===== config.mk =====
export PLATFORM = asap7
export DESIGN_NAME = ddr_cmd_scheduler
export DESIGN_NICKNAME = d
export VERILOG_FILES = /design/src/rtl/ddr_cmd_scheduler.sv
export SDC_FILE = /design/constraint.sdc
export NUM_CORES = 1
export LEC_CHECK = 0
export BUFFER_PORTS_ARGS = -buffer_cell BUFx2_ASAP7_75t_R
export CAP_MARGIN = 0
export CORE_MARGIN = 1
export CORE_UTILIZATION = 60
export CORNER = BC
export DETAILED_ROUTE_END_ITERATION = 6
export PLACE_DENSITY_LB_ADDON = 0.08
export SLEW_MARGIN = 20
export SYNTH_ARGS = -nofsm -noshare
export SYNTH_HDL_FRONTEND = slang
export SYNTH_SLANG_ARGS = --single-unit

===== constraint.sdc =====
# times in ps, capacitances in fF
create_clock -name clk2x -period 503 [get_ports clk2x]
set_clock_uncertainty 10 [all_clocks]
set_input_delay 25.15 -clock clk2x [delete_from_list [all_inputs] [get_ports clk2x]]
set_output_delay 25.15 -clock clk2x [all_outputs]
set_load 2 [all_outputs]

===== src/rtl/ddr_cmd_scheduler.sv =====
// DDR command scheduler: per-bank open-row tracking, tRCD/tRP/tRAS timing, BL2/4/8 read/write bursts.
// One request in flight; req_ready only in IDLE with a legal burst_len, burst starts 0 cycles (row hit) or after PRE/ACT.
module ddr_cmd_scheduler #(
    parameter int ROW_WIDTH = 14,
    parameter int COL_WIDTH = 10,
    parameter int TRCD      = 2,
    parameter int TRP       = 2,
    parameter int TRAS      = 6
) (
    input  logic                          clk2x,
    input  logic                          rst,
    input  logic [2:0]                    burst_len,
    input  logic                          burst_type,
    input  logic                          req_valid,
    output logic                          req_ready,
    input  logic                          req_we,
    input  logic [1:0]                    req_ba,
    input  logic [ROW_WIDTH-1:0]          req_row,
    input  logic [COL_WIDTH-1:0]          req_col,
    input  logic [15:0]                   wr_data,
    output logic                          wr_beat,
    output logic                          rd_valid,
    output logic [1:0]                    ba,
    output logic [3:0][ROW_WIDTH-1:0]     ra,
    output logic [COL_WIDTH-1:0]          ca,
    output logic [3:0]                    row_active,
    output logic                          read_active,
    output logic                          write_active,
    output logic                          burst_stop,
    output logic [15:0]                   data_in,
    output logic                          busy,
    output logic                          illegal_cfg
);
    localparam int CW = 8;
    localparam logic [CW-1:0] CNT_ONE = CW'(1);

    typedef enum logic [2:0] {
        IDLE, PRE, PRE_WAIT, ACT, RCD_WAIT, RD_BURST, WR_BURST, GAP
    } state_t;

    state_t                       state_q, state_d;
    logic                         we_q, we_d;
    logic [1:0]                   bank_q, bank_d;
    logic [ROW_WIDTH-1:0]         row_q, row_d;
    logic [COL_WIDTH-1:0]         col_q, col_d;
    logic [2:0]                   last_q, last_d;
    logic [2:0]                   beat_q, beat_d;
    logic [CW-1:0]                trp_q, trp_d;
    logic [CW-1:0]                trcd_q, trcd_d;
    logic [3:0][CW-1:0]           tras_q, tras_d;
    logic [3:0][ROW_WIDTH-1:0]    ra_q, ra_d;
    logic [3:0]                   row_active_q, row_active_d;
    logic                         rd_valid_q, rd_valid_d;
    logic [2:0]                   req_last;
    logic                         accept;

    // burst_type only changes the array's column order; command timing is identical for both.
    logic unused_burst_type;
    assign unused_burst_type = burst_type;

    always_comb begin
        req_last    = 3'd1;
        illegal_cfg = 1'b0;
        case (burst_len)
            3'd1:    req_last = 3'd1;
            3'd2:    req_last = 3'd3;
            3'd3:    req_last = 3'd7;
            default: illegal_cfg = 1'b1;
        endcase
    end

    assign accept = req_valid && req_ready;

    always_ff @(posedge clk2x) begin
        if (rst) begin
            state_q      <= IDLE;
            we_q         <= 1'b0;
            bank_q       <= '0;
            row_q        <= '0;
            col_q        <= '0;
            last_q       <= '0;
            beat_q       <= '0;
            trp_q        <= '0;
            trcd_q       <= '0;
            tras_q       <= '0;
            ra_q         <= '0;
            row_active_q <= '0;
            rd_valid_q   <= 1'b0;
        end else begin
            state_q      <= state_d;
            we_q         <= we_d;
            bank_q       <= bank_d;
            row_q        <= row_d;
            col_q        <= col_d;
            last_q       <= last_d;
            beat_q       <= beat_d;
            trp_q        <= trp_d;
            trcd_q       <= trcd_d;
            tras_q       <= tras_d;
            ra_q         <= ra_d;
            row_active_q <= row_active_d;
            rd_valid_q   <= rd_valid_d;
        end
    end

    always_comb begin
        state_d      = state_q;
        we_d         = we_q;
        bank_d       = bank_q;
        row_d        = row_q;
        col_d        = col_q;
        last_d       = last_q;
        beat_d       = beat_q;
        trp_d        = trp_q;
        trcd_d       = trcd_q;
        ra_d         = ra_q;
        row_active_d = row_active_q;
        rd_valid_d   = (state_q == RD_BURST);
        for (int b = 0; b < 4; b++) begin
            tras_d[b] = (tras_q[b] == '0) ? '0 : tras_q[b] - CNT_ONE;
        end

        case (state_q)
            IDLE: begin
                if (accept) begin
                    we_d   = req_we;
                    bank_d = req_ba;
                    row_d  = req_row;
                    col_d  = req_col;
                    last_d = req_last;
                    beat_d = '0;
                    if (!row_active_q[req_ba]) begin
                        state_d = ACT;
                    end else if (ra_q[req_ba] == req_row) begin
                        state_d = req_we ? WR_BURST : RD_BURST;
                    end else begin
                        state_d = PRE;
                    end
                end
            end
            PRE: begin
                if (tras_q[bank_q] == '0) begin
                    row_active_d[bank_q] = 1'b0;
                    trp_d                = CW'(TRP - 1);
                    state_d              = PRE_WAIT;
                end
            end
            PRE_WAIT: begin
                if (trp_q == '0) state_d = ACT;
                else             trp_d   = trp_q - CNT_ONE;
            end
            ACT: begin
                ra_d[bank_q]         = row_q;
                row_active_d[bank_q] = 1'b1;
                tras_d[bank_q]       = CW'(TRAS - 1);
                trcd_d               = CW'(TRCD - 1);
                state_d              = RCD_WAIT;
            end
            RCD_WAIT: begin
                if (trcd_q == '0) state_d = we_q ? WR_BURST : RD_BURST;
                else              trcd_d  = trcd_q - CNT_ONE;
            end
            RD_BURST, WR_BURST: begin
                if (beat_q == last_q) begin
                    beat_d  = '0;
                    state_d = GAP;
                end else begin
                    beat_d  = beat_q + 3'd1;
                end
            end
            GAP:     state_d = IDLE;
            default: state_d = IDLE;
        endcase
    end

    always_comb begin
        busy         = (state_q != IDLE);
        req_ready    = (state_q == IDLE) && !illegal_cfg;
        read_active  = (state_q == RD_BURST);
        write_active = (state_q == WR_BURST);
        wr_beat      = write_active;
        data_in      = write_active ? wr_data : 16'h0000;
    end

    assign ba         = bank_q;
    assign ca         = col_q;
    assign ra         = ra_q;
    assign row_active = row_active_q;
    assign rd_valid   = rd_valid_q;
    assign burst_stop = 1'b0;

endmodule


==> impl_results.rst, run 1 <==
.. list-table::
   :header-rows: 1

   * - Metric
     - Value
   * - Largest net degree at the start of global routing
     - 106
   * - Area of all placed cells without fillers
     - 127 sq um
   * - Worst min-delay path startpoint
     - req_row[3]
   * - Last weighted congestion value of the routability-driven placer
     - 0.588
   * - Worst Hold Depth
     - 4
   * - Worst Hold Path EP
     - row_q[3]
   * - H-tree level count
     - 4
   * - Final routed DRC violation total
     - 0
   * - Ant. Diodes
     - 0
   * - Post-DP HPWL
     - 1.64 mm
   * - Highest ir drop seen on vdd
     - 3900 uV
   * - Internal cell power
     - 1.18 mW
   * - Leakage
     - 88.1 nW
   * - Cells after synthesis
     - 840
   * - WL M4
     - 262 um
   * - Most instantiated library cell after synthesis
     - DFFHQNx1
   * - Final global-route overflow total
     - 0
   * - DR WL M3
     - 1.26 mm
   * - Final critical delay including setup and external delays
     - 317 ps
   * - Y dimension of the die
     - 15.3 um
   * - Die area
     - 234 sq um
   * - Final wirelength
     - 2.46 mm
   * - Actual slew at the worst max-slew pin
     - 145 ps
   * - Result of the run
     - finished, final reports clean
   * - Final Cycle Share
     - 62.9%
   * - Count of nets left with antenna violations after detail routing
     - 0
   * - IO Port Bufs
     - 143
   * - Setup crit end kind
     - flop
   * - Library cell occupying the most area in the post-synthesis netlist
     - DFFHQNx1
   * - Synth area leaders
     - DFFHQNx1 (40%), OA211x2 (11%), AO21x1 (8.7%)
   * - Pins over their slew limit
     - 0
   * - Core outline area
     - 171 sq um
   * - Syn-to-layout area delta
     - 19.3%
   * - Post-synthesis register bit count
     - 145
   * - Worst reg2reg endpoint
     - last_q[1]
   * - Switch share
     - 30.7%
   * - Via-to-Cell Ratio
     - 7.45
   * - I/O pin total
     - 146
   * - Rows
     - 48
   * - CP Data Arrival Time
     - 360 ps
   * - Fraction of synthesis flops using an asynchronous set or reset pin
     - 0%
   * - Synthesized Nets
     - 890
   * - Final #Nets
     - 1077
   * - Cell family with most CP delay
     - compound AO/OA/AOI/OAI gates
   * - Share of Yosys cell area claimed by the top area cell type
     - 39.9%
   * - Total negative setup slack
     - 0 ps
   * - Logic pwr share
     - 36.5%
   * - Max Buffers Root-to-Sink
     - 2
   * - Share of the yosys chip area belonging to registers
     - 39.9%
   * - P_sw
     - 0.520 mW
   * - Critical Path Source Type
     - flop
   * - Warnings from Yosys
     - 1
   * - Class of the tightest hold or removal check
     - in -> reg
   * - Slowest cell on crit path
     - DFFHQNx1
   * - Headroom to the max-slew limit
     - 54.6%
   * - Root Driver
     - BUFx4
   * - Register-to-register path setup slack
     - 186 ps
   * - Ratio of cells with drive above 1 in the final layout
     - 48.1%
   * - Placed inst area
     - 115 sq um
   * - Number of detailed-routing iterations run before antenna repair
     - 4
   * - Clk network pwr share
     - 26.6%
   * - Total Power Consumption
     - 1.70 mW
   * - Final Instance Count excl. Fillers
     - 1134
   * - Setup repair after global routing missed its margin
     - false
   * - Post-synthesis instance area
     - 106 sq um
   * - Biggest fanout along the worst timing path
     - 31
   * - WP data required
     - 546 ps
   * - Dpl cells
     - 1029
   * - Post-CTS Setup Inserts
     - 0
   * - DRT iter0 DRCs
     - 196
   * - CTS buffer count
     - 17
   * - Crit path buf inv count
     - 3
   * - Average wire per cell in the routed design
     - 2.17 um
   * - Max-cap check violation count
     - 0
   * - Critical Path Stages
     - 8
   * - Post-CTS Hold Fix Bufs
     - 70
   * - Flop pwr share
     - 36.9%
   * - Total GRT Usage
     - 12.6%
   * - Clock Sink Count
     - 145
   * - Count of vias placed by the detailed router
     - 8446
   * - Initial core utilization
     - 61.9%
   * - First-pass GRT wire length
     - 3.76 mm
   * - WL M2
     - 819 um
   * - Count of cell types in the netlist
     - 31
   * - R2R Path Start
     - state_q[0]
   * - Final hold violation count
     - 0
   * - Final setup violating endpoints
     - 0
   * - TritonCTS clock tree
     - done
   * - Leading post-synthesis cells by instance count
     - DFFHQNx1 (145), INVx1 (115), AO21x1 (106), OA211x2 (99), AND2x2 (68)
   * - Clock transition at the register clock pins on the worst setup and hold paths after CTS
     - 11 ps
   * - Clock latency of the later-clocked register in the worst-skew pair
     - 61 ps
   * - Most frequent CP cell
     - BUFx2
   * - Die Width
     - 15.3 um
   * - Reg2reg path depth
     - 8
   * - Post_cts resized
     - 0
   * - Average cell area after synthesis
     - 0.126 sq um
   * - Timing-limited maximum frequency
     - 3.16 GHz
   * - Critical Path, Cell by Cell
     - AND3x4 -> OA211x2 -> NAND2x1 -> BUFx3 -> AO21x1 -> BUFx2 -> AND3x1 -> BUFx2
   * - Worst Path Class, Setup
     - reg -> reg
   * - Vias in the first global route
     - 7687
   * - Areal power density over the cells
     - 13400 nW/um^2
   * - Primary FF master, synth
     - DFFHQNx1
   * - Crit path largest cell delay
     - 67 ps
[state kept, by name (all words and copies together), names as in the netlist, 4 cells and up]
name	count
ca	10
ra	56
row_active	4
row_q	14
tras_q	32
trcd_q	8
trp_q	8
[layout make-up]
class	count	area [sq um]
Inverter	116	5.10
Sequential cell	145	42.3
Tap cell	96	2.80
Fill cell	873	44.9
Tie cell	1	0.0437
Clock inverter	1	0.0729
Multi-Input combinational cell	526	54.4
Timing Repair Buffer	220	16.6
Clock buffer	29	5.31
[layout by cell type, fill, tap and decap left out, types with 2 or more instances in the layout]
cell type  count
BUFx2        219
DFFHQNx1     145
INVx1        114
AO21x1       106
OA211x2       99
AND2x2        68
NAND2x1       44
OA21x2        34
OR3x1         31
AOI21x1       24
AND3x1        23
XNOR2x2       22
NOR2x1        21
BUFx10        16
XOR2x2        12
AND4x1        10
OR4x1          8
BUFx4f         5
AND3x4         4
OAI21x1        4
AOI211x1       4
OR2x2          4
BUFx12         3
INVx2          2
AND5x1         2
BUFx16f        2
BUFx3          2
[kinds of logic (layout without fill, tap and decap cells)]
logic type,after synthesis,in the layout,synth area share [%]
AOI/OAI and AO/OA,274,274,27.2
and+or+nand+nor,218,218,19.0
buffers and inverters,168,366,8.81
DFF,145,145,39.9
xor gates and xnor gates,34,34,5.14
other,1,1,0.0412
[how the worst max path moves through the flow]
| stage | startpoint | endpoint | slack [ps] |
|---|---|---|---|
| 2_1_floorplan | trp_q[0] | state_q[2] | 254 |
| 3_3_place_gp | req_ba[0] | state_q[2] | 184 |
| 3_5_place_dp | req_ba[0] | state_q[2] | 184 |
| 4_1_cts | state_q[0] | last_q[1] | 189 |
| 5_1_grt | state_q[0] | last_q[1] | 179 |
| 6_report | state_q[0] | last_q[1] | 186 |
[through the flow]
step / setup slack, ps / hold WS [ps] / utilization [%]
floorplan: 254 / 19.2 / -
global placement: 184 / 29.1 / 67.2
detailed placement: 184 / 30.7 / 67.2
CTS: 189 / 0.0603 / 73.3
global route: 179 / 0.361 / 73.8
finish: 186 / 2.70 / 73.8
[worst min-delay path: stages]
cell     delay [ps]
BUFx2            10
BUFx2            15
BUFx2            13
OA211x2          21
[power by group through the flow]
stage	clock network (mW)	registers (mW)	logic (mW)
6_report	0.451	0.626	0.620
4_1_cts	0.452	0.626	0.615
3_5_place_dp	0	0.640	0.596
3_3_place_gp	0	0.637	0.585
2_1_floorplan	0	0.626	0.541
5_1_grt	0.467	0.630	0.643
[layer usage]
metal | share of wire (%) | track usage, % | vias to the layer above
M1 | - | - | 3218
M2 | 33 | 26.9 | 4488
M3 | 51 | 27.6 | 616
M4 | 11 | 2.75 | 124
M5 | 4.5 | 3.83 | 0
M6 | 0 | 0 | 0
M7 | 0 | 0 | -
No activity file was read; power rests on OpenSTA's default activity.
==> run 2: changes to the inputs <==
--- a/config.mk
+++ b/config.mk
@@ -8,7 +8,7 @@
 export BUFFER_PORTS_ARGS = -buffer_cell BUFx2_ASAP7_75t_R
 export CAP_MARGIN = 0
 export CORE_MARGIN = 1
-export CORE_UTILIZATION = 60
+export CORE_UTILIZATION = 51
 export CORNER = BC
 export DETAILED_ROUTE_END_ITERATION = 6
 export PLACE_DENSITY_LB_ADDON = 0.08
==> constraint.sdc (replaced) <==
# times in ps, capacitances in fF
create_clock -name clk2x -period 270 [get_ports clk2x]
set_clock_uncertainty 10 [all_clocks]
set_input_delay 13.5 -clock clk2x [delete_from_list [all_inputs] [get_ports clk2x]]
set_output_delay 13.5 -clock clk2x [all_outputs]
set_load 2 [all_outputs]
==> run 2 against run 1 <==
  * Via count grew 3.1%
  * Cell area grew 4.7%
  * Flip-flop and latch count unchanged
  * Non-clock buffer count increased by 58
  * Largest cell class unchanged
  * Largest power group is now combinational logic
==> impl_results.rst, run 2 (synthesized netlist as in run 1, its figures left out) <==
.. list-table::
   :header-rows: 1

   * - Metric
     - Value
   * - Result of the run
     - finished, final reports clean
   * - Final routed DRC violation total
     - 0 (unchanged)
   * - Biggest fanout along the worst timing path
     - 29 (-6.5%)
   * - Final #Nets
     - 1135 (+5.4%)
   * - Worst Setup Slack, final
     - 11.5 ps (-175 ps)
   * - Number of flip-flops under the largest register name
     - 56 (unchanged)
   * - Crit path largest cell delay
     - 55 ps (-11 ps)
   * - Final Cycle Share
     - 95.7%
   * - Average wire per cell in the routed design
     - 2.13 um (-1.4%)
   * - Crit path buf inv count
     - 2 (-1)
   * - CP Data Arrival Time
     - 235 ps (-125 ps)
   * - Switch share
     - 30.2% (-0.46 points)
   * - Actual slew at the worst max-slew pin
     - 143 ps (-2.61 ps)
   * - Dpl cells
     - 1064 (+3.4%)
   * - Syn-to-layout area delta
     - 24.9%
   * - Worst Hold Depth
     - 5 (+1)
   * - Post-CTS Setup Inserts
     - 0 (unchanged)
   * - Total Power Consumption
     - 3.38 mW (+99%)
   * - H-tree level count
     - 4 (unchanged)
   * - Vias in the first global route
     - 8232 (+7.1%)
   * - Most used cells in the layout excluding fill and tap cells
     - BUFx2 (252), DFFHQNx1 (143), INVx1 (114)
   * - DRT iter0 DRCs
     - 181 (-7.7%)
   * - I/O pin total
     - 146 (unchanged)
   * - Ant. Diodes
     - 0 (unchanged)
   * - Total negative setup slack
     - 0 ps (unchanged)
   * - Largest net degree at the start of global routing
     - 93 (-12%)
   * - Headroom to the max-slew limit
     - 55.4% (+0.82 points)
   * - Via-to-Cell Ratio
     - 7.24 (-2.8%)
   * - Timing-limited maximum frequency
     - 3.87 GHz
   * - IO Port Bufs
     - 143 (unchanged)
   * - Reg2reg path depth
     - 8 (unchanged)
   * - Max-cap check violation count
     - 0 (unchanged)
   * - Clock Sink Count
     - 145 (unchanged)
   * - Slowest cell on crit path
     - DFFHQNx2
   * - Total GRT Usage
     - 11.6% (-1.1 points)
   * - Critical Path Source Type
     - flop
   * - Cell family with most CP delay
     - flip-flops
   * - R2R Path Start
     - trp_q[0]
   * - Final setup violating endpoints
     - 0 (unchanged)
   * - Highest ir drop seen on vdd
     - 8730 uV (+120%)
   * - Setup crit end kind
     - output port
   * - Worst reg2reg endpoint
     - state_q[2]
   * - Final worst hold slack
     - 2.09 ps (-0.613 ps)
   * - First-pass GRT wire length
     - 3.99 mm (+6.1%)
   * - Class of the tightest hold or removal check
     - in -> reg
   * - Die Width
     - 16.4 um (+7.4%)
   * - Worst Path Class, Setup
     - reg -> out
   * - Count of nets left with antenna violations after detail routing
     - 0 (unchanged)
   * - Clock transition at the register clock pins on the worst setup and hold paths after CTS
     - 12 ps (about the same)
   * - Last weighted congestion value of the routability-driven placer
     - 0.575 (-2.3%)
   * - Final Instance Count excl. Fillers
     - 1204 (+6.2%)
   * - Clock latency of the later-clocked register in the worst-skew pair
     - 65 ps (+4 ps)
   * - Die area
     - 270 sq um (+15%)
   * - Final hold violation count
     - 0 (unchanged)
   * - Y dimension of the die
     - 16.4 um (+7.4%)
   * - CTS buffer count
     - 17 (unchanged)
   * - TritonCTS clock tree
     - done
   * - Worst Hold Path EP
     - last_q[0]
   * - Initial core utilization
     - 51.6% (-10 points)
   * - WP data required
     - 247 ps (-300 ps)
   * - Final wirelength
     - 2.57 mm (+4.6%)
   * - Areal power density over the cells
     - 25500 nW/um^2 (+90%)
   * - Count of vias placed by the detailed router
     - 8712 (+3.1%)
   * - Max Buffers Root-to-Sink
     - 2 (unchanged)
   * - Internal cell power
     - 2.36 mW (+100%)
   * - Core outline area
     - 206 sq um (+20%)
   * - Ratio of cells with drive above 1 in the final layout
     - 51.2% (+3.1 points)
   * - Worst min-delay path startpoint
     - req_valid
   * - Rows
     - 53 (+10%)
   * - Number of detailed-routing iterations run before antenna repair
     - 4 (unchanged)
   * - Worst slack after detailed placement
     - 17.1 ps (-167 ps)
   * - Critical Path, Cell by Cell
     - AND3x4 -> OA211x2 -> BUFx4f -> BUFx2
   * - Pins over their slew limit
     - 0 (unchanged)
   * - Number of fillers in the final layout
     - 1097 (+26%)
   * - Final global-route overflow total
     - 0 (unchanged)
   * - Final critical delay including setup and external delays
     - 259 ps
   * - Flop pwr share
     - 34.2% (-2.7 points)
   * - P_sw
     - 1.02 mW (+96%)
   * - Post-DP HPWL
     - 1.73 mm (+5.9%)
   * - Commonest non-fill, non-tap cell in the layout
     - BUFx2
   * - Root Driver
     - BUFx4
   * - Clk network pwr share
     - 29.8% (+3.2 points)
   * - Logic pwr share
     - 36.0% (-0.5 points)
   * - Register-to-register path setup slack
     - 21 ps (-165 ps)
   * - Leakage
     - 93.6 nW (+6.2%)
   * - Setup repair after global routing missed its margin
     - false
==> run 2: worst register-to-register path, stage by stage, from the launching register on <==
cell and delay, ps:
DFFHQNx1 48, AND3x4 28, AND3x4 24, AND3x4 22, AOI21x1 9, OR3x2 33
OR4x1 28, AND2x2 14, OA211x2 26
==> run 2: power groups by stage <==
stage / Combinational [mW] / Sequential (mW) / Clock [mW]
2_1_floorplan: 1.01 / 1.17 / 0
3_3_place_gp: 1.14 / 1.18 / 0
3_5_place_dp: 1.16 / 1.18 / 0
4_1_cts: 1.21 / 1.16 / 1.01
5_1_grt: 1.26 / 1.16 / 1.04
6_report: 1.21 / 1.16 / 1.01
==> run 2: cell type report <==
class                   count  area [sq um]  share of cell area, %
clock inverters             5         0.496                  0.374
repair buffers            278          20.9                   15.8
flip-flops and latches    145          42.3                   31.9
inverters                 116          5.10                   3.85
clock buffers              27          6.12                   4.62
multi-input cells         526          54.4                   41.1
well taps                 106          3.09                   2.33
tie cells                   1        0.0437                 0.0330
==> run 2: through the flow <==
stage,area [sq um],utilization (%)
after global routing,133,64.5
after global placement,118,57.4
after CTS,132,64.3
after floorplan,106,-
after detailed placement,118,57.4
final,133,64.5
==> run 2: worst max path at each step <==
stage | from | end | slack (ps) | cells after the start
floorplan | trp_q[0] | state_q[2] | 21 | 8
global placement | req_ba[0] | state_q[2] | 17 | 10
detailed placement | req_ba[0] | state_q[2] | 17 | 10
CTS | state_q[1] | req_ready | 0.7 | 4
global route | state_q[1] | req_ready | 4 | 4
finish | state_q[1] | req_ready | 11 | 4
==> run 2: per-layer routing <==
metal  vias to the layer above  track usage (%)  wire, um
M2                        4675             26.0       933
M6                           0                0         0
M7                           -                0         0
M3                         571             24.1      1280
M4                         130             2.63       240
M5                           0             3.54       116
M1                        3336                -         -
==> run 2: timing repair <==
action	in CTS	in global routing
setup endpoints to repair	0	17
resized for setup	0	4
hold buffers	105	3
hold endpoints to repair	57	3
==> run 3: changes to the inputs <==
--- a/config.mk
+++ b/config.mk
@@ -8,7 +8,7 @@
 export BUFFER_PORTS_ARGS = -buffer_cell BUFx2_ASAP7_75t_R
 export CAP_MARGIN = 0
 export CORE_MARGIN = 1
-export CORE_UTILIZATION = 51
+export CORE_UTILIZATION = 57
 export CORNER = BC
 export DETAILED_ROUTE_END_ITERATION = 6
 export PLACE_DENSITY_LB_ADDON = 0.08
==> constraint.sdc (replaced) <==
# times in ps, capacitances in fF
create_clock -name clk2x -period 290 [get_ports clk2x]
set_clock_uncertainty 10 [all_clocks]
set_input_delay 14.5 -clock clk2x [delete_from_list [all_inputs] [get_ports clk2x]]
set_output_delay 14.5 -clock clk2x [all_outputs]
set_load 2 [all_outputs]
==> run 3 against run 2 <==
  * Count of clock-buffer cells in the layout fell by 1
  * Critical path depth did not move
  * Final cell count fell by 1.8%
  * First-iteration DRC count did not move
  * Cell area fell by 1.9%
  * Hold slack got worse by 1.8 ps
  * Sequential share of layout area rose by 0.58 points
  * Flip-flop and latch count did not move
  * Die area fell by 9.3%
  * Register-to-register slack improved by 6 ps
  * Largest power group unchanged
  * Highest routed layer unchanged
==> impl_results.rst, run 3 (synthesized netlist as in run 1, its figures left out) <==
.. list-table::
   :header-rows: 1

   * - Metric
     - Value
   * - Number of flip-flops under the largest register name
     - 56 (unchanged)
   * - Ant. Diodes
     - 0 (unchanged)
   * - Root Driver
     - BUFx4
   * - Clock latency of the later-clocked register in the worst-skew pair
     - 62 ps (-4 ps)
   * - Max-cap check violation count
     - 0 (unchanged)
   * - Actual slew at the worst max-slew pin
     - 105 ps (-37.5 ps)
   * - Commonest non-fill, non-tap cell in the layout
     - BUFx2
   * - WL M2
     - 862 um (-7.6%)
   * - Rows
     - 50 (-5.7%)
   * - Final global-route overflow total
     - 0 (unchanged)
   * - Last weighted congestion value of the routability-driven placer
     - 0.583 (+1.5%)
   * - Final routed DRC violation total
     - 0 (unchanged)
   * - Total GRT Usage
     - 12.5% (+0.93 points)
   * - Die Width
     - 15.6 um (-4.8%)
   * - Leakage
     - 91.1 nW (-2.7%)
   * - Clock Sink Count
     - 145 (unchanged)
   * - Number of detailed-routing iterations run before antenna repair
     - 4 (unchanged)
   * - First-pass GRT wire length
     - 3.99 mm (unchanged)
   * - Most used cells in the layout excluding fill and tap cells
     - BUFx2 (245), DFFHQNx1 (145), INVx1 (114)
   * - Initial core utilization
     - 57.7% (+6.1 points)
   * - Ratio of cells with drive above 1 in the final layout
     - 50.2% (-1.0 points)
   * - Highest ir drop seen on vdd
     - 7000 uV (-20%)
   * - Biggest fanout along the worst timing path
     - 18 (-38%)
   * - Syn-to-layout area delta
     - 22.6%
   * - Total negative setup slack
     - 0 ps (unchanged)
   * - Final hold violation count
     - 0 (unchanged)
   * - H-tree level count
     - 4 (unchanged)
   * - Final setup violating endpoints
     - 0 (unchanged)
   * - Core outline area
     - 184 sq um (-11%)
   * - Worst Path Class, Setup
     - reg -> out
   * - CP Data Arrival Time
     - 252 ps (+17 ps)
   * - WP data required
     - 266 ps (+19 ps)
   * - Critical Path Source Type
     - flop
   * - Via-to-Cell Ratio
     - 7.27 (+0.52%)
   * - Post_cts resized
     - 0 (unchanged)
   * - Die area
     - 245 sq um (-9.3%)
   * - Largest net degree at the start of global routing
     - 43 (-54%)
   * - IO Port Bufs
     - 143 (unchanged)
   * - Final critical delay including setup and external delays
     - 276 ps
   * - Post-DP HPWL
     - 1.75 mm (+0.88%)
   * - Setup crit end kind
     - output port
   * - Max Buffers Root-to-Sink
     - 2 (unchanged)
   * - Clock transition at the register clock pins on the worst setup and hold paths after CTS
     - 12 ps (about the same)
   * - Timing-limited maximum frequency
     - 3.62 GHz
   * - I/O pin total
     - 146 (unchanged)
   * - Count of vias placed by the detailed router
     - 8597 (-1.3%)
   * - Final #Nets
     - 1120 (-1.3%)
   * - CTS buffer count
     - 17 (unchanged)
   * - Count of nets left with antenna violations after detail routing
     - 0 (unchanged)
   * - TritonCTS clock tree
     - done
   * - Class of the tightest hold or removal check
     - in -> reg
   * - Final Cycle Share
     - 95.3%
   * - Average wire per cell in the routed design
     - 2.12 um (-0.75%)
   * - Headroom to the max-slew limit
     - 67.1% (+12 points)
   * - Result of the run
     - finished, final reports clean
   * - Setup repair after global routing missed its margin
     - false
   * - Pins over their slew limit
     - 0 (unchanged)
   * - DR WL M3
     - 1.25 mm (-2.1%)
   * - DRT iter0 DRCs
     - 181 (unchanged)
   * - WL M4
     - 291 um (+21%)
   * - Final worst hold slack
     - 0.339 ps (-1.75 ps)
   * - Areal power density over the cells
     - 23200 nW/um^2 (-9.0%)
   * - Y dimension of the die
     - 15.6 um (-4.8%)
   * - Final wirelength
     - 2.50 mm (-2.6%)
   * - Vias in the first global route
     - 8211 (-0.26%)
==> run 3: timing repair <==
action	CTS	global route
endpoints found under the hold margin	64	0
setup buffers	0	0
hold buffers	100	0
==> run 3: power by group <==
group,total (mW),internal [mW],switching [mW]
Sequential,1.08,0.974,0.104
Combinational,1.11,0.592,0.520
Clock,0.824,0.520,0.304
==> run 3: worst paths after layout <==
check | start | endpoint | slack (ps) | cells past startpoint
min | rst | trp_q[3] | 0.3 | 4
min reg2reg | last_q[0] | last_q[0] | 29 | 1
max | state_q[2] | data_in[0] | 14 | 4
max reg2reg | state_q[2] | tras_q[28] | 27 | 5
==> run 3: stage by stage <==
stage / cell area (sq um) / cells / worst slack (ps) / util [%] / power [mW]
2_1_floorplan: 106 / 840 / 41.3 / - / 2.02
3_3_place_gp: 117 / 1051 / 32.5 / 63.7 / 2.14
3_5_place_dp: 117 / 1051 / 29.5 / 63.7 / 2.16
4_1_cts: 130 / 1182 / 16.7 / 70.8 / 3.01
5_1_grt: 130 / 1182 / 4.38 / 70.8 / 3.09
6_report: 130 / 1182 / 13.8 / 70.8 / 3.01
==> run 3: area by class of cell <==
class | instances | area (sq um)
Inverter | 116 | 5.10
Clock inverter | 5 | 0.394
Tap cell | 100 | 2.92
Fill cell | 984 | 53.7
Clock buffer | 26 | 5.32
Multi-Input combinational cell | 526 | 54.4
Timing Repair Buffer | 263 | 19.6
Sequential cell | 145 | 42.3
Tie cell | 1 | 0.0437
==> run 3: routing by layer <==
metal	vias up	global-route usage, %	share of wire (%)
M7	-	0	0
M6	0	0	0
M5	0	3.50	3.9
M4	120	3.61	12
M3	655	26.3	50
M2	4517	27.2	34
M1	3305	-	-
==> run 3: worst max-delay path, stage by stage, from the launching register on <==
cell and delay (ps):
DFFHQNx1 58, INVx1 32, AND3x1 54, AND2x2 26, BUFx2 15
